This run uses the IHP SG13G2 PDK with a modified .lib file. The gates' delay, capacitance and power values were changed, so the results differ from those of the original IHP SG13G2. The other PDK files (.lef, .gds, wire RC) are unchanged.

--- src/rtl/req_arbiter_pkg.sv ---
// rtl/req_arbiter_pkg.sv - shared types and constants for the 4-way request arbiter
package req_arbiter_pkg;

  localparam int NUM_REQ = 4;

  localparam logic [1:0] IDX_A = 2'd0;
  localparam logic [1:0] IDX_B = 2'd1;
  localparam logic [1:0] IDX_C = 2'd2;
  localparam logic [1:0] IDX_D = 2'd3;

  typedef enum logic [1:0] {
    IDLE    = 2'd0,
    GRANT   = 2'd1,
    RELEASE = 2'd2
  } state_t;

endpackage

--- src/rtl/rr_pick4.sv ---
// rtl/rr_pick4.sv - round-robin pick of the first pending bit after the last grant
module rr_pick4
  import req_arbiter_pkg::*;
(
  input  logic [NUM_REQ-1:0] pending,
  input  logic [1:0]         ptr,
  output logic [NUM_REQ-1:0] onehot,
  output logic [1:0]         idx
);

  logic [1:0] cand;
  logic       found;

  // Scan from ptr+1 upward with wrap; the 2-bit add gives the mod-4 wrap for free.
  always_comb begin
    onehot = '0;
    idx    = '0;
    found  = 1'b0;
    cand   = '0;
    for (int i = 0; i < NUM_REQ; i++) begin
      cand = ptr + 2'(i + 1);
      if (!found && pending[cand]) begin
        found        = 1'b1;
        onehot[cand] = 1'b1;
        idx          = cand;
      end
    end
  end

endmodule

--- src/rtl/req_arbiter4.sv ---
// rtl/req_arbiter4.sv - edge-captured, round-robin, ack-or-timeout grant issuer
module req_arbiter4
  import req_arbiter_pkg::*;
#(
  parameter int HOLD_MAX = 8,
  parameter int CNT_W    = 8
)
(
  input  logic                 clk,
  input  logic                 rst,
  input  logic [NUM_REQ-1:0]   req,
  input  logic                 ack,
  output logic                 a,
  output logic                 b,
  output logic                 c,
  output logic                 d,
  output logic                 en,
  output logic [NUM_REQ-1:0]   pending,
  output logic                 timeout
);

  state_t             state, state_n;
  logic [NUM_REQ-1:0] req_q;
  logic [NUM_REQ-1:0] rise;
  logic [NUM_REQ-1:0] clr;
  logic [NUM_REQ-1:0] grant, grant_n;
  logic [NUM_REQ-1:0] pick_oh;
  logic [1:0]         pick_idx;
  logic [1:0]         ptr, ptr_n;
  logic [1:0]         gidx, gidx_n;
  logic [CNT_W-1:0]   cnt, cnt_n;
  logic               en_n;
  logic               timeout_n;

  assign rise = req & ~req_q;

  assign a = grant[IDX_A];
  assign b = grant[IDX_B];
  assign c = grant[IDX_C];
  assign d = grant[IDX_D];

  rr_pick4 u_pick (
    .pending (pending),
    .ptr     (ptr),
    .onehot  (pick_oh),
    .idx     (pick_idx)
  );

  // State, grant and edge-capture registers; a new rise wins over a same-cycle clear.
  always_ff @(posedge clk) begin
    if (rst) begin
      state   <= IDLE;
      req_q   <= '0;
      pending <= '0;
      grant   <= '0;
      en      <= 1'b0;
      timeout <= 1'b0;
      ptr     <= IDX_D;
      gidx    <= IDX_A;
      cnt     <= '0;
    end else begin
      state   <= state_n;
      req_q   <= req;
      pending <= (pending & ~clr) | rise;
      grant   <= grant_n;
      en      <= en_n;
      timeout <= timeout_n;
      ptr     <= ptr_n;
      gidx    <= gidx_n;
      cnt     <= cnt_n;
    end
  end

  // Next-state and next-output logic; ack only matters while a grant is held.
  always_comb begin
    state_n   = state;
    grant_n   = grant;
    en_n      = en;
    gidx_n    = gidx;
    ptr_n     = ptr;
    cnt_n     = cnt;
    timeout_n = 1'b0;
    clr       = '0;
    case (state)
      IDLE: begin
        if (pending != '0) begin
          grant_n = pick_oh;
          gidx_n  = pick_idx;
          en_n    = 1'b1;
          cnt_n   = '0;
          state_n = GRANT;
        end
      end
      GRANT: begin
        if (ack || (cnt == CNT_W'(HOLD_MAX - 1))) begin
          clr       = grant;
          ptr_n     = gidx;
          grant_n   = '0;
          en_n      = 1'b0;
          timeout_n = ~ack;
          state_n   = RELEASE;
        end else begin
          cnt_n = cnt + 1'b1;
        end
      end
      RELEASE: begin
        state_n = IDLE;
      end
      default: begin
        grant_n = '0;
        en_n    = 1'b0;
        state_n = IDLE;
      end
    endcase
  end

endmodule

--- config.mk ---
export PLATFORM = ihp-sg13g2
export DESIGN_NAME = req_arbiter4
export DESIGN_NICKNAME = d
export VERILOG_FILES = /design/src/rtl/req_arbiter_pkg.sv /design/src/rtl/rr_pick4.sv /design/src/rtl/req_arbiter4.sv
export SDC_FILE = /design/constraint.sdc
export NUM_CORES = 1
export LEC_CHECK = 0
export ABC_AREA = 1
export BUFFER_PORTS_ARGS = -buffer_cell sg13g2_buf_2
export CAP_MARGIN = 20
export CORE_UTILIZATION = 58
export CTS_CLUSTER_DIAMETER = 60
export CTS_CLUSTER_SIZE = 6
export DETAILED_ROUTE_END_ITERATION = 6
export LIB_FILES = /design/modified/sg13g2_stdcell_typ_1p20V_25C.lib
export PLACE_DENSITY = 0.83
export REMOVE_ABC_BUFFERS = 1
export SLEW_MARGIN = 20
export SYNTH_ARGS = -nofsm -noshare
export SYNTH_HDL_FRONTEND = slang
export SYNTH_SLANG_ARGS = --single-unit
--- constraint.sdc ---
create_clock -name clk -period 1.4 [get_ports clk]
set_input_delay 0.28 -clock clk [delete_from_list [all_inputs] [get_ports clk]]
set_output_delay 0.28 -clock clk [all_outputs]
set_load 0.1 [all_outputs]
--- ihp-sg13g2_excerpts/config.mk ---
# From ihp-sg13g2/config.mk (excerpt)
# A value set with ?= is a default, which the design's own settings replace.
export DONT_USE_CELLS += \
sg13g2_lgcp_1 \
sg13g2_sighold \
sg13g2_slgcp_1 \
sg13g2_dfrbp_2
export CORE_MARGIN ?= 17.5
export PLACE_DENSITY ?= 0.65
export MIN_ROUTING_LAYER    ?= Metal2
export MAX_ROUTING_LAYER    ?= Metal5
--- ihp-sg13g2_excerpts/tech.lef ---
# From ihp-sg13g2/lef/sg13g2_tech.lef (excerpt)
LAYER Metal1
  TYPE ROUTING ;
  DIRECTION HORIZONTAL ;
  PITCH 0.42 ;
  WIDTH 0.16 ;
END Metal1
LAYER Metal2
  TYPE ROUTING ;
  DIRECTION VERTICAL ;
  PITCH 0.48 ;
  WIDTH 0.20 ;
END Metal2
LAYER Metal3
  TYPE ROUTING ;
  DIRECTION HORIZONTAL ;
  PITCH 0.42 ;
  WIDTH 0.20 ;
END Metal3
LAYER Metal4
  TYPE ROUTING ;
  DIRECTION VERTICAL ;
  PITCH 0.48 ;
  WIDTH 0.20 ;
END Metal4
LAYER Metal5
  TYPE ROUTING ;
  DIRECTION HORIZONTAL ;
  PITCH 0.42 ;
  WIDTH 0.20 ;
END Metal5
# From ihp-sg13g2/lef/sg13g2_stdcell.lef (excerpt)
SITE CoreSite
  CLASS CORE ;
  SIZE 0.48 BY 3.78 ;
END CoreSite
--- ihp-sg13g2_excerpts/setRC.tcl ---
# From ihp-sg13g2/setRC.tcl (excerpt)
# kohm/um and pF/um, for estimates until the routed wires are extracted.
set_layer_rc -layer Metal2 -resistance 2.53519E-03 -capacitance 1.69121E-04
set_layer_rc -layer Metal3 -resistance 1.54329E-03 -capacitance 1.82832E-04
set_layer_rc -layer Metal4 -resistance 6.31424E-04 -capacitance 1.66454E-04
set_layer_rc -layer Metal5 -resistance 6.84051E-04 -capacitance 8.57431E-05
set_wire_rc -signal -resistance 2.07259E-03 -capacitance 1.73072E-04
set_wire_rc -clock -resistance 2.48603E-03 -capacitance 1.44812E-04
--- ihp-sg13g2_excerpts/modified/cells.lib ---
/* Modified .lib (not the original IHP SG13G2 values) */
/* An excerpt, not the whole library; the values are the modified ones that the flow read. It holds,
   for a selection of cell families, the type with the most total area after synthesis (run 1). Some
   cells of the worst setup path after layout (run 1) are included. Some of that path's arcs have
   their delay table, with only the index points near the path's slews and loads. The other tables
   are samples, cut to their first index points. Everything else is left out. */
/* /design/modified/sg13g2_stdcell_typ_1p20V_25C.lib (modified) */
library (sg13g2_stdcell_typ_1p20V_25C) {
  delay_model : table_lookup;
  capacitive_load_unit (1,pf);
  leakage_power_unit : "1pW";
  time_unit : "1ns";
  voltage_unit : "1V";
  nom_voltage : 1.2;
  power_lut_template (POWER_7x7ds1) {
    variable_1 : input_transition_time;
    variable_2 : total_output_net_capacitance;
  }
  lu_table_template (TIMING_DELAY_7x7ds1) {
    variable_1 : input_net_transition;
    variable_2 : total_output_net_capacitance;
  }
  power_lut_template (passive_POWER_7x1ds1) {
    variable_1 : input_transition_time;
  }
  cell (sg13g2_a21oi_1) {
    area : 9.072;
    cell_leakage_power : 99.595;
    pin (Y) {
      direction : "output";
      function : "!((A1*A2)+B1)";
      max_capacitance : 0.3;
      timing () {
        related_pin : "A1";
        timing_sense : negative_unate;
        timing_type : combinational;
        cell_rise (TIMING_DELAY_7x7ds1) {
          index_1 ("0.0186, 0.0966");
          index_2 ("0.001, 0.0234, 0.039");
          values ( \
            "0.0417501, 0.159046, 0.239175", \
            "0.0646565, 0.187934, 0.268441" \
          );
        }
      }
      internal_power () {
        related_pin : "B1";
        rise_power (POWER_7x7ds1) {
          index_1 ("0.0186, 0.0966, 0.174");
          index_2 ("0.001, 0.0234, 0.039");
          values ( \
            "0.00178587, 0.00214219, 0.00210932", \
            "0.00173854, 0.00194401, 0.00198226", \
            "0.00186117, 0.00188305, 0.00193043" \
          );
        }
      }
    }
    pin (A1) {
      direction : "input";
      capacitance : 0.00319476;
    }
    pin (A2) {
      direction : "input";
      capacitance : 0.00323246;
    }
    pin (B1) {
      direction : "input";
      capacitance : 0.00305099;
    }
  }
  cell (sg13g2_and2_1) {
    area : 9.072;
    cell_leakage_power : 108.712;
    pin (X) {
      direction : "output";
      function : "(A*B)";
      max_capacitance : 0.3;
      timing () {
        related_pin : "A";
        timing_sense : positive_unate;
        timing_type : combinational;
        cell_rise (TIMING_DELAY_7x7ds1) {
          index_1 ("0.0186, 0.0966, 0.174");
          index_2 ("0.001, 0.0234");
          values ( \
            "0.0749162, 0.152643", \
            "0.111291, 0.190117", \
            "0.13516, 0.21492" \
          );
        }
      }
    }
    pin (A) {
      direction : "input";
      capacitance : 0.00226288;
    }
    pin (B) {
      direction : "input";
      capacitance : 0.00225715;
    }
  }
  cell (sg13g2_buf_4) {
    area : 14.5152;
    cell_leakage_power : 219.28;
    pin (X) {
      direction : "output";
      function : "A";
      max_capacitance : 1.2;
      timing () {
        related_pin : "A";
        timing_sense : positive_unate;
        timing_type : combinational;
        cell_rise (TIMING_DELAY_7x7ds1) {
          index_1 ("0.0186, 0.0966, 0.174");
          index_2 ("0.001, 0.0936");
          values ( \
            "0.0680282, 0.140613", \
            "0.10806, 0.18178", \
            "0.136386, 0.212481" \
          );
        }
      }
    }
    pin (A) {
      direction : "input";
      capacitance : 0.0044796;
    }
  }
  cell (sg13g2_dfrbpq_1) {
    area : 48.9888;
    cell_leakage_power : 296.099;
    pin (Q) {
      direction : "output";
      function : "IQ";
      max_capacitance : 0.3;
    }
    pin (CLK) {
      direction : "input";
      capacitance : 0.00240962;
      internal_power () {
        rise_power (passive_POWER_7x1ds1) {
          index_1 ("0.0186, 0.0966");
          values ( \
            "0.00883744, 0.0085284" \
          );
        }
      }
    }
    pin (D) {
      direction : "input";
      capacitance : 0.00123507;
    }
    pin (RESET_B) {
      direction : "input";
      capacitance : 0.00442539;
    }
    ff (IQ,IQN) {
      clear : "RESET_B'";
      clocked_on : "CLK";
      next_state : "D";
    }
  }
  cell (sg13g2_dfrbpq_2) {
    area : 50.8032;
    pin (Q) {
      direction : "output";
      function : "IQ";
      max_capacitance : 0.6;
      timing () {
        related_pin : "CLK";
        timing_sense : non_unate;
        timing_type : rising_edge;
        cell_fall (TIMING_DELAY_7x7ds1) {
          index_1 ("0.0186, 0.0966");
          index_2 ("0.001, 0.0468");
          values ( \
            "0.215167, 0.295628", \
            "0.263641, 0.344009" \
          );
        }
      }
    }
    pin (CLK) {
      direction : "input";
      capacitance : 0.00241778;
    }
    pin (D) {
      direction : "input";
      capacitance : 0.00123825;
    }
    pin (RESET_B) {
      direction : "input";
      capacitance : 0.00446373;
    }
    ff (IQ,IQN) {
      clear : "RESET_B'";
      clocked_on : "CLK";
      next_state : "D";
    }
  }
  cell (sg13g2_inv_1) {
    area : 5.4432;
    cell_leakage_power : 35.2818;
    pin (Y) {
      direction : "output";
      function : "!(A)";
      max_capacitance : 0.3;
    }
    pin (A) {
      direction : "input";
      capacitance : 0.00229396;
    }
  }
  cell (sg13g2_inv_2) {
    area : 7.2576;
    pin (Y) {
      direction : "output";
      function : "!(A)";
      max_capacitance : 0.6;
      timing () {
        related_pin : "A";
        timing_sense : negative_unate;
        timing_type : combinational;
        cell_rise (TIMING_DELAY_7x7ds1) {
          index_1 ("0.0186, 0.0966");
          index_2 ("0.001, 0.0468, 0.078");
          values ( \
            "0.0162724, 0.0767149, 0.11607", \
            "0.0306338, 0.115312, 0.156244" \
          );
        }
      }
    }
    pin (A) {
      direction : "input";
      capacitance : 0.0045399;
    }
  }
  cell (sg13g2_nand2_1) {
    area : 7.2576;
    cell_leakage_power : 51.9972;
    pin (Y) {
      direction : "output";
      function : "!(A*B)";
      max_capacitance : 0.3;
      internal_power () {
        related_pin : "B";
        rise_power (POWER_7x7ds1) {
          index_1 ("0.0186, 0.0966");
          index_2 ("0.001, 0.0234, 0.039");
          values ( \
            "0.00151534, 0.00162995, 0.00161078", \
            "0.00139683, 0.0015242, 0.00152824" \
          );
        }
      }
    }
    pin (A) {
      direction : "input";
      capacitance : 0.00259734;
    }
    pin (B) {
      direction : "input";
      capacitance : 0.00268031;
    }
  }
  cell (sg13g2_nand2_2) {
    area : 10.8864;
    pin (Y) {
      direction : "output";
      function : "!(A*B)";
      max_capacitance : 0.6;
      timing () {
        related_pin : "A";
        timing_sense : negative_unate;
        timing_type : combinational;
        cell_rise (TIMING_DELAY_7x7ds1) {
          index_1 ("0.0186, 0.0966");
          index_2 ("0.001, 0.0468");
          values ( \
            "0.0235115, 0.0996971", \
            "0.0448177, 0.148755" \
          );
        }
      }
    }
    pin (A) {
      direction : "input";
      capacitance : 0.00503246;
    }
    pin (B) {
      direction : "input";
      capacitance : 0.00514182;
    }
  }
  cell (sg13g2_nor2_1) {
    area : 7.2576;
    cell_leakage_power : 49.7541;
    pin (Y) {
      direction : "output";
      function : "!(A+B)";
      max_capacitance : 0.3;
    }
    pin (A) {
      direction : "input";
      capacitance : 0.00276702;
    }
    pin (B) {
      direction : "input";
      capacitance : 0.00265634;
    }
  }
  cell (sg13g2_nor2_2) {
    area : 10.8864;
    pin (Y) {
      direction : "output";
      function : "!(A+B)";
      max_capacitance : 0.3;
      timing () {
        related_pin : "A";
        timing_sense : negative_unate;
        timing_type : combinational;
        cell_rise (TIMING_DELAY_7x7ds1) {
          index_1 ("0.0186, 0.0966");
          index_2 ("0.001, 0.0234");
          values ( \
            "0.0618495, 0.166739", \
            "0.0984831, 0.21493" \
          );
        }
      }
    }
    pin (A) {
      direction : "input";
      capacitance : 0.00528102;
    }
    pin (B) {
      direction : "input";
      capacitance : 0.00509993;
    }
  }
  cell (sg13g2_o21ai_1) {
    area : 9.072;
    cell_leakage_power : 82.316;
    pin (Y) {
      direction : "output";
      function : "!((A1+A2)*B1)";
      max_capacitance : 0.3;
      timing () {
        related_pin : "A1";
        timing_sense : negative_unate;
        timing_type : combinational;
        cell_fall (TIMING_DELAY_7x7ds1) {
          index_1 ("0.0186, 0.0966, 0.174");
          index_2 ("0.001, 0.0234");
          values ( \
            "0.0458793, 0.13997", \
            "0.0724801, 0.174789", \
            "0.0889871, 0.204235" \
          );
        }
      }
    }
    pin (A1) {
      direction : "input";
      capacitance : 0.00269724;
    }
    pin (A2) {
      direction : "input";
      capacitance : 0.00267248;
    }
    pin (B1) {
      direction : "input";
      capacitance : 0.0025677;
    }
  }
  cell (sg13g2_tiehi) {
    area : 7.2576;
    cell_leakage_power : 38.3236;
    pin (L_HI) {
      direction : "output";
      function : "1";
    }
  }
}
The following results are with the modified .lib, not the original.
## The excerpt's cells in the synthesized netlist (run 1)

Cells by type:

| library cell | count | area (µm²) |
|---|---|---|
| dfrbpq_1 | 28 | 1,371.7 |
| nand2_1 | 47 | 341.1 |
| a21oi_1 | 30 | 272.2 |
| inv_1 | 38 | 206.8 |
| o21ai_1 | 17 | 154.2 |
| nand2_2 | 9 | 98.0 |
| nor2_1 | 9 | 65.3 |
| nor2_2 | 4 | 43.5 |
| inv_2 | 3 | 21.8 |
| buf_4 | 1 | 14.5 |
| and2_1 | 1 | 9.1 |
| tiehi | 1 | 7.3 |
| other types (10) | 32 | 339.3 |
| total | 220 | 2,944.8 |

## Slew, load and delay along the final worst setup path (run 1)

Extracted parasitics: loads include the wires, and delays are computed at the effective capacitance, not at the whole load.

| launch | value |
|---|---|
| kind | flip-flop to flip-flop |
| launch clock arrival | 0.1957 ns |

Arcs:

| library cell | pins | edges | input wire delay (ns) | slew at the input (ns) | output load (pF) | cell delay (ns) |
|---|---|---|---|---|---|---|
| dfrbpq_2 | CLK -> Q | rise -> fall | 0.0000 | 0.0492 | 0.0216 | 0.2700 |
| inv_2 | A -> Y | fall -> rise | 0.0003 | 0.0588 | 0.0145 | 0.0452 |
| nand2_2 | B -> Y | rise -> fall | 0.0001 | 0.0385 | 0.0151 | 0.0819 |
| nand2_2 | A -> Y | fall -> rise | 0.0002 | 0.0756 | 0.0160 | 0.0705 |
| inv_2 | A -> Y | rise -> fall | 0.0001 | 0.0580 | 0.0131 | 0.0400 |
| nand2_2 | A -> Y | fall -> rise | 0.0002 | 0.0289 | 0.0097 | 0.0415 |
| nand2_2 | B -> Y | rise -> fall | 0.0001 | 0.0493 | 0.0187 | 0.0958 |
| nor2_2 | A -> Y | fall -> rise | 0.0002 | 0.0805 | 0.0217 | 0.1964 |
| nand2_2 | A -> Y | rise -> fall | 0.0002 | 0.1696 | 0.0072 | 0.0913 |
| inv_2 | A -> Y | fall -> rise | 0.0001 | 0.0661 | 0.0149 | 0.0477 |
| nand2_2 | A -> Y | rise -> fall | 0.0001 | 0.0402 | 0.0025 | 0.0427 |
| inv_1 | A -> Y | fall -> rise | 0.0000 | 0.0307 | 0.0048 | 0.0319 |
| o21ai_1 | A1 -> Y | rise -> fall | 0.0000 | 0.0263 | 0.0047 | 0.0641 |
| a21oi_1 | A1 -> Y | fall -> rise | 0.0000 | 0.0596 | 0.0018 | 0.0583 |

| end of the path | value |
|---|---|
| arrival time | 1.3746 ns |
| required time | 1.4352 ns |
| slack | 0.0606 ns |

The following results are with the modified .lib, not the original.
==> flow_metrics.env, run 1 <==
export IMPL_outcome="complete, no violations"
export IMPL_fmax_ghz=0.747
export IMPL_irDropWorstVdd_v=0.00475
export IMPL_finalSetupViolCount=0
export IMPL_power_mw=1.60
export IMPL_cp_slowest_cell="dfrbpq_2"
export IMPL_drc=0
export IMPL_hp_class="in2reg"
export IMPL_worstPathRequired_ns=1.44
export IMPL_antenna_found_initial=0
export IMPL_maxCapViolCount=0
export IMPL_tightest_slew_ns=0.241
export IMPL_p_leak_nw=60.3
export IMPL_fp_row_count=18
export IMPL_clock_latency_ns=0.20
export IMPL_grt_ovfl_total=0
export IMPL_initial_utilization=0.613
export IMPL_wl_per_cell_um=17.7
export IMPL_min_path_cells=3
export IMPL_synth_comb_area_leader="simple AND/OR/NAND/NOR gates"
export IMPL_drive_above_1_share=0.202
export IMPL_power_density_nw_per_um2=458
export IMPL_dp_cells=269
export IMPL_yosys_top_cells_area="dfrbpq_1, nand2_1, a21oi_1"
export IMPL_cts_tree="done"
export IMPL_cts_htree_levels=2
export IMPL_ys_warn_count=1
export IMPL_multiInputGateArea_um2=1330
export IMPL_reg2regPathDepth=13
export IMPL_cpMostUsedCell="nand2_2"
export IMPL_die_w_um=106
export IMPL_drv_slew=0
export IMPL_synth_simple_area_share=0.281
export IMPL_stdcell_count=282
export IMPL_clock_skew_ns=0.00845
export IMPL_period_share=0.957
export IMPL_via_count=1522
export IMPL_startpoint_type="register"
export IMPL_arrival_ns=1.37
export IMPL_via_per_inst=5.40
export IMPL_grtUsageTotal=0.0655
export IMPL_grt_pass1_wl_um=8190
export IMPL_fillers=257
export IMPL_place_ws_ns=0.0201
export IMPL_die_y_um=106
export IMPL_io_buffers=16
export IMPL_period_needed_ns=1.34
export IMPL_totalWireLength_um=5000
export IMPL_ys_types=22
export IMPL_synth_seq_area_share=0.466
export IMPL_holdBufCountCts=0
export IMPL_ys_ff_latch=28
export IMPL_crit_path_end_kind="register"
export IMPL_synth_xor_area_frac=0
export IMPL_syn2layout_area_growth_pct=18.7
export IMPL_antenna_cells=0
export IMPL_synth_top_area_frac=0.466
export IMPL_worstPathMaxFanout=5
export IMPL_final_hold_viol_count=0
export IMPL_clk_pin_slew_ns=0.05
export IMPL_drt_initial_drc_count=101
export IMPL_synth_compound_area_share=0.158
export IMPL_syn_inst=220
export IMPL_drv_fanout=0
export IMPL_crit_type="reg2reg"
export IMPL_fin_ws_ns=0.0606
export IMPL_cts_sinks=28
export IMPL_cts_root_buf="buf_4"
export IMPL_synth_largest_area_cell="dfrbpq_1"
export IMPL_regArea_um2=1380
export IMPL_dp_hpwl_um=3720
export IMPL_die_area_um2=11300
export IMPL_cts_buffers=5
export IMPL_max_stage_delay_ns=0.27
export IMPL_io_pins=17
export IMPL_yosys_mux_area_fraction=0
export IMPL_firstDrtPassIters=4
export IMPL_place_gp_congestion=0.455
export IMPL_max_slew_margin=0.904
export IMPL_ant_nets=0
export IMPL_ctsLongestPathBuffers=2
export IMPL_synth_area_per_cell_um2=13.4
export IMPL_tap_cells=0
export IMPL_cp_cell_sequence="inv_2, nand2_2, nand2_2, inv_2, nand2_2, nand2_2, nor2_2, nand2_2, inv_2, nand2_2, inv_1, o21ai_1, a21oi_1"
export IMPL_grt_start_max_net_pins=9
export IMPL_grt_pass1_vias=1526
export IMPL_final_nets=291
export IMPL_syn_area_um2=2940
export IMPL_core_area_um2=4800
[per-stage QoR]
stage	setup TNS (ns)	instance area, um^2	utilization	hold slack [ns]
after global placement	0	3320	0.692	0.344
after global routing	-0.0866	3500	0.728	0.243
after floorplan	-5.04	3120	-	0.322
final	0	3500	0.728	0.251
after detailed placement	0	3320	0.692	0.342
after CTS	0	3400	0.707	0.241
[where the power goes]
part           switching, mW  internal [mW]  total, mW
clock                  0.159          0.129      0.289
sequential            0.0269          0.915      0.942
combinational          0.272         0.0971      0.369
total                  0.459           1.14       1.60
[cell usage after synthesis, drive strengths merged]
| library cell | number |
|---|---|
| and2 | 1 |
| nor4 | 1 |
| a21o | 2 |
| dfrbpq | 28 |
| nand2 | 56 |
| buf | 2 |
| nand4 | 6 |
| nor2b | 1 |
| a21oi | 31 |
| o21ai | 17 |
| inv | 43 |
| nand3 | 10 |
| nor2 | 13 |
| nand2b | 8 |
| tiehi | 1 |
[critical path: cells and delay by family (launching register included)]
| family | cells | cell delay [ns] |
|---|---|---|
| DFF | 1 | 0.27 |
| buffers and inverters | 4 | 0.17 |
| AOI/OAI and AO/OA | 2 | 0.12 |
| and+or+nand+nor | 7 | 0.62 |
[layout by cell type, fill, tap and decap left out, drive strengths merged, types with 8 or more instances in the layout]
| cell | n |
|---|---|
| buf | 37 |
| o21ai | 17 |
| nand3 | 10 |
| tiehi | 28 |
| nor2 | 13 |
| inv | 43 |
| nand2 | 56 |
| nand2b | 8 |
| a21oi | 31 |
| dfrbpq | 28 |
[registers in the layout (all words and copies together) (netlist names)]
register / cells
gidx: 2
timeout: 1
state: 2
grant: 4
cnt: 8
req_q: 4
ptr: 2
en: 1
pending: 4
[layer usage]
metal / up-vias / wire length, um / global-route usage
Metal2: 654 / 2510 / 0.159
Metal3: 52 / 2230 / 0.109
Metal4: 0 / 263 / 0
Metal5: - / 0 / 0
Metal1: 816 / - / -
[final cells by class]
| type | count | share of cell area |
|---|---|---|
| inverter | 43 | 0.0716 |
| sequential | 28 | 0.395 |
| timing repair buffer | 32 | 0.0752 |
| multi-input combinational | 146 | 0.379 |
| tie | 28 | 0.0581 |
| clock buffer | 5 | 0.0208 |
[path summary, 6_finish.rpt]
check | from | endpoint | slack, ns
min reg2reg | cnt[4] | cnt[4] | 0.37
max | ptr[1] | grant[2] | 0.06
max reg2reg | ptr[1] | grant[2] | 0.06
min | req[2] | req_q[2] | 0.25
[kinds of logic after synthesis]
group | count (synthesis)
AOI/OAI and AO/OA | 50
buffers and inverters | 45
DFF | 28
other | 1
and+or+nand+nor | 96
[timing repair]
action / CTS / global route
gates resized for setup: 1 / 12
pin swaps: 0 / 10
setup endpoints to repair: 1 / 13
setup buffers: 0 / 8
No activity file was read; power rests on OpenSTA's default activity.
==> inputs of run 2 (changes only) <==
--- a/config.mk
+++ b/config.mk
@@ -8,12 +8,12 @@
 export ABC_AREA = 1
 export BUFFER_PORTS_ARGS = -buffer_cell sg13g2_buf_2
 export CAP_MARGIN = 20
-export CORE_UTILIZATION = 58
+export CORE_UTILIZATION = 45
 export CTS_CLUSTER_DIAMETER = 60
 export CTS_CLUSTER_SIZE = 6
 export DETAILED_ROUTE_END_ITERATION = 6
 export LIB_FILES = /design/modified/sg13g2_stdcell_typ_1p20V_25C.lib
-export PLACE_DENSITY = 0.83
+export PLACE_DENSITY = 0.68
 export REMOVE_ABC_BUFFERS = 1
 export SLEW_MARGIN = 20
 export SYNTH_ARGS = -nofsm -noshare
The following results are with the modified .lib, not the original.
==> run 2 against run 1 <==
Clock power down 2%. Global-route usage decreased by 1.4 points. Critical path depth fell by 3. Critical path type unchanged. Highest routed layer unchanged.
==> flow_metrics.env, run 2 (same netlist as run 1, synthesis figures left out) <==
export IMPL_ant_nets=0
export IMPL_die_w_um=116
export IMPL_totalWireLength_um=5040
export IMPL_largest_register_ffs=8
export IMPL_rsz0062_at_grt="true"
export IMPL_hp_start="req[1]"
export IMPL_cp_num_buf_inv=1
export IMPL_grt_pass1_vias=1531
export IMPL_worstPathMaxFanout=8
export IMPL_die_area_um2=13400
export IMPL_finalSetupViolCount=0
export IMPL_grt_ovfl_total=0
export IMPL_syn2layout_area_growth_pct=20.8
export IMPL_mostFrequentLayoutCells="nand2_1, inv_1, a21oi_1"
export IMPL_clk_pin_slew_ns=0.05
export IMPL_outcome="complete, no violations"
export IMPL_startpoint="ptr[0]"
export IMPL_max_stage_delay_ns=0.30
export IMPL_irDropWorstVdd_v=0.00846
export IMPL_cts_tree="done"
export IMPL_fmax_ghz=0.748
export IMPL_mostFrequentLayoutCell="nand2_1"
export IMPL_period_needed_ns=1.34
export IMPL_initial_utilization=0.463
export IMPL_cpMostUsedCell="nand2_2"
export IMPL_grtUsageTotal=0.0519
export IMPL_fin_util=0.559
export IMPL_largest_register="cnt"
export IMPL_drc=0
export IMPL_tightest_slew_ns=0.275
export IMPL_hp_class="in2reg"
export IMPL_grt_start_max_net_pins=9
export IMPL_arrival_ns=1.37
export IMPL_antenna_cells=0
export IMPL_ctsLongestPathBuffers=2
export IMPL_cts_buffers=5
export IMPL_max_slew_margin=0.890
export IMPL_fin_ws_ns=0.0635
export IMPL_period_share=0.955
export IMPL_crit_family="simple AND/OR/NAND/NOR gates"
export IMPL_antenna_found_initial=0
export IMPL_clock_latency_ns=0.19
export IMPL_power_density_nw_per_um2=451
export IMPL_via_count=1539
export IMPL_wl_per_cell_um=17.4
export IMPL_die_y_um=116
export IMPL_final_hold_viol_count=0
export IMPL_final_nets=299
export IMPL_place_ws_ns=-0.00361
export IMPL_crit_type="reg2reg"
export IMPL_crit_path_end_kind="register"
export IMPL_clock_skew_ns=0.00513
export IMPL_worstPathRequired_ns=1.44
export IMPL_core_area_um2=6360
export IMPL_worstReg2RegStart="ptr[0]"
export IMPL_startpoint_type="register"
export IMPL_drv_fanout=0
export IMPL_fillers=386
export IMPL_via_per_inst=5.31
export IMPL_cp_slowest_cell="dfrbpq_2"
export IMPL_cts_sinks=28
export IMPL_maxCapViolCount=0
export IMPL_io_pins=17
export IMPL_drive_above_1_share=0.214
export IMPL_p_leak_nw=120
export IMPL_firstDrtPassIters=4
export IMPL_cts_htree_levels=2
export IMPL_drt_initial_drc_count=44
export IMPL_cts_root_buf="buf_4"
export IMPL_cp_cell_sequence="nand2_2, nand2_2, inv_2, nand2_2, nand2_2, nor2_2, nand3_1, nand3_1, nand2_1, a21oi_1"
export IMPL_tap_cells=0
export IMPL_place_gp_congestion=0.501
export IMPL_dp_hpwl_um=3820
export IMPL_fp_row_count=21
export IMPL_drv_slew=0
export IMPL_grt_pass1_wl_um=8110
export IMPL_io_buffers=16
[run 2: cell count changes in the layout (fill, tap and decap cells not counted)]
cell,before,now
inv_1,38,36
buf_2,17,19
a21oi_1,28,29
and2_2,0,1
dfrbpq_2,5,7
inv_2,3,5
and2_1,1,0
a21oi_2,3,2
nand2_1,43,44
buf_1,15,21
nand2_2,13,12
dfrbpq_1,23,21
[run 2: final timing paths]
check,cells after the start,slack [ns],endpoint
setup reg to reg,10,0.06,grant[0]
hold reg to reg,2,0.36,cnt[4]
hold / removal,3,0.24,req_q[1]
setup / recovery,10,0.06,grant[0]
[run 2: worst register-to-register path, stage delays in order (launching register included)]
cell      delay [ns]
dfrbpq_2        0.30
nand2_2         0.09
nand2_2         0.07
inv_2           0.04
nand2_2         0.05
nand2_2         0.10
nor2_2          0.21
nand3_1         0.13
nand3_1         0.06
nand2_1         0.06
a21oi_1         0.06
[run 2: through the flow]
stage / hold slack, ns / power [mW] / instance area, um^2 / std cells / setup TNS [ns]
detailed placement: 0.343 / 1.29 / 3310 / 268 / -0.00361
global route: 0.247 / 1.69 / 3560 / 290 / -0.153
finish: 0.244 / 1.60 / 3560 / 290 / 0
CTS: 0.240 / 1.57 / 3390 / 273 / 0
global placement: 0.340 / 1.29 / 3310 / 268 / 0
floorplan: 0.322 / 1.20 / 3120 / 245 / -5.04
[run 2: per-layer routing]
layer   wire length, um  track usage  up-vias
Metal1                -            -      832
Metal2             2440        0.119      663
Metal3             2380       0.0914       44
Metal4              218            0        0
Metal5                0            0        -
[run 2: cell type report]
type / instances / area, um^2 / share of cell area
inverters: 43 / 254 / 0.0714
flip-flops and latches: 28 / 1380 / 0.389
clock buffers: 5 / 72.6 / 0.0204
multi-input cells: 146 / 1320 / 0.371
repair buffers: 40 / 325 / 0.0913
tie cells: 28 / 203 / 0.0571
[run 2: what timing repair did]
item | CTS | global route
gates cloned | 0 | 0
hold buffers | 0 | 0
setup buffers | 0 | 17
resized for setup | 1 | 15
hold endpoints to repair | 0 | 0
endpoints found under the setup margin | 3 | 13
pin swaps | 0 | 16
[run 2: report_power, final]
part / switching, mW / internal (mW)
logic: 0.274 / 0.104
clock network: 0.154 / 0.129
registers: 0.0267 / 0.916
==> inputs of run 3 (changes only) <==
==> constraint.sdc (replaced) <==
create_clock -name clk -period 1.62 [get_ports clk]
set_input_delay 0.324 -clock clk [delete_from_list [all_inputs] [get_ports clk]]
set_output_delay 0.324 -clock clk [all_outputs]
set_load 0.1 [all_outputs]
The following results are with the modified .lib, not the original.
==> run 3 against run 2 <==
Maximum frequency fell by 6.2%. Wire length fell by 5.6%. Final cell count fell by 6.6%. Global-route usage fell by 0.068 points. Via count fell by 6.7%. Clock power fell by 14%. Utilization fell by 2.9 points. Clock skew barely moved. First-iteration DRC count fell by 39%. Critical path type unchanged.
==> flow_metrics.env, run 3 (same netlist as run 1, synthesis figures left out) <==
export IMPL_outcome="complete, no violations"
export IMPL_grt_pass1_vias=1434
export IMPL_wl_metal4_um=60
export IMPL_die_w_um=116
export IMPL_grt_busiest_layer="Metal2"
export IMPL_mostFrequentLayoutCell="nand2_1"
export IMPL_fp_row_count=21
export IMPL_largest_register_ffs=8
export IMPL_clkPwrFrac=0.181
export IMPL_post_cts_setup_buffer_count=0
export IMPL_tap_cells=0
export IMPL_final_hold_viol_count=0
export IMPL_irDropWorstVdd_v=0.00515
export IMPL_crit_type="reg2reg"
export IMPL_die_area_um2=13400
export IMPL_place_gp_congestion=0.492
export IMPL_cts_sinks=28
export IMPL_syn2layout_area_growth_pct=14.6
export IMPL_grt_use_metal2=0.127
export IMPL_totalWireLength_um=4760
export IMPL_switching_share=0.279
export IMPL_antenna_cells=0
export IMPL_dp_hpwl_um=3920
export IMPL_arrival_ns=1.46
export IMPL_startpoint_type="register"
export IMPL_final_nets=280
export IMPL_worstPathRequired_ns=1.66
export IMPL_clock_latency_ns=0.19
export IMPL_antenna_found_initial=0
export IMPL_placedInstanceArea_um2=3300
export IMPL_p_leak_nw=128
export IMPL_rsz0062_at_grt="false"
export IMPL_drv_fanout=0
export IMPL_wl_metal2_um=2460
export IMPL_core_area_um2=6360
export IMPL_io_buffers=16
export IMPL_grtUsageTotal=0.0512
export IMPL_drt_initial_drc_count=27
export IMPL_finalSetupViolCount=0
export IMPL_power_frac_comb=0.214
export IMPL_grt_pass1_wl_um=7950
export IMPL_drv_slew=0
export IMPL_hp_class="in2reg"
export IMPL_use_metal3=0.0836
export IMPL_die_y_um=116
export IMPL_metal3_length_um=2240
export IMPL_cts_root_buf="buf_4"
export IMPL_tightest_slew_ns=0.249
export IMPL_cts_resized=0
export IMPL_p_int_mw=0.969
export IMPL_clk_pin_slew_ns=0.05
export IMPL_p_sw_mw=0.375
export IMPL_mostFrequentLayoutCells="nand2_1, inv_1, a21oi_1"
export IMPL_drive_above_1_share=0.162
export IMPL_holdBufCountCts=0
export IMPL_fillers=394
export IMPL_period_share=0.879
export IMPL_worstPathMaxFanout=6
export IMPL_io_pins=17
export IMPL_ctsLongestPathBuffers=2
export IMPL_cts_buffers=5
export IMPL_period_needed_ns=1.42
export IMPL_pwr_share_seq=0.605
export IMPL_maxCapViolCount=0
export IMPL_max_slew_margin=0.901
export IMPL_cts_htree_levels=2
export IMPL_largest_register="cnt"
export IMPL_ant_nets=0
export IMPL_via_count=1436
export IMPL_cts_tree="done"
export IMPL_whs_ns=0.290
export IMPL_grt_ovfl_total=0
export IMPL_clock_skew_ns=0.00495
export IMPL_wl_per_cell_um=17.6
export IMPL_crit_path_end_kind="register"
export IMPL_initial_utilization=0.463
export IMPL_grt_start_max_net_pins=9
export IMPL_fin_area_um2=3370
export IMPL_firstDrtPassIters=4
export IMPL_via_per_inst=5.30
export IMPL_fmax_ghz=0.702
export IMPL_grtUsagemetal4=0
export IMPL_power_density_nw_per_um2=398
export IMPL_drc=0
[run 3: final cells by class]
type / instances / area (um^2) / area share
clock buffers: 5 / 72.6 / 0.0215
tie cells: 28 / 203 / 0.0602
inverters: 43 / 250 / 0.0742
multi-input cells: 146 / 1290 / 0.383
repair buffers: 21 / 181 / 0.0538
flip-flops and latches: 28 / 1370 / 0.407
[run 3: final timing paths]
| kind | start | cells after the start | end | slack [ns] |
|---|---|---|---|---|
| min reg2reg | cnt[4] | 2 | cnt[4] | 0.35 |
| max reg2reg | ptr[0] | 12 | grant[2] | 0.20 |
| max | ptr[0] | 12 | grant[2] | 0.20 |
| min | req[1] | 3 | req_q[1] | 0.29 |
[run 3: critical path: stages, from the launching register on]
cell	delay, ns
dfrbpq_2	0.28
buf_1	0.12
nand2_1	0.05
nand2_1	0.08
nand2_1	0.09
nand2_2	0.11
nor2_2	0.20
nand2_2	0.09
inv_2	0.05
nand2_2	0.04
inv_1	0.03
o21ai_1	0.07
a21oi_1	0.06
[run 3: power by group through the flow]
stage	clock network, mW	registers, mW	logic (mW)
floorplan	0	0.889	0.144
global placement	0	0.823	0.284
detailed placement	0	0.823	0.287
CTS	0.254	0.814	0.288
global route	0.280	0.818	0.320
finish	0.244	0.813	0.287
[run 3: stage by stage]
step,utilization,TNS (ns),power (mW),cells,setup slack (ns)
5_1_grt,0.530,0,1.42,271,0.0506
4_1_cts,0.530,0,1.36,271,0.154
6_report,0.530,0,1.34,271,0.196
3_5_place_dp,0.519,0,1.11,266,0.171
3_3_place_gp,0.519,0,1.11,266,0.162
2_1_floorplan,-,-1.52,1.03,245,-0.180
[run 3: metal layers]
metal   part of all wire  vias to the layer above
Metal2              0.52                      625
Metal1                 -                      795
Metal4             0.013                        0
Metal5                 0                        -
Metal3              0.47                       16
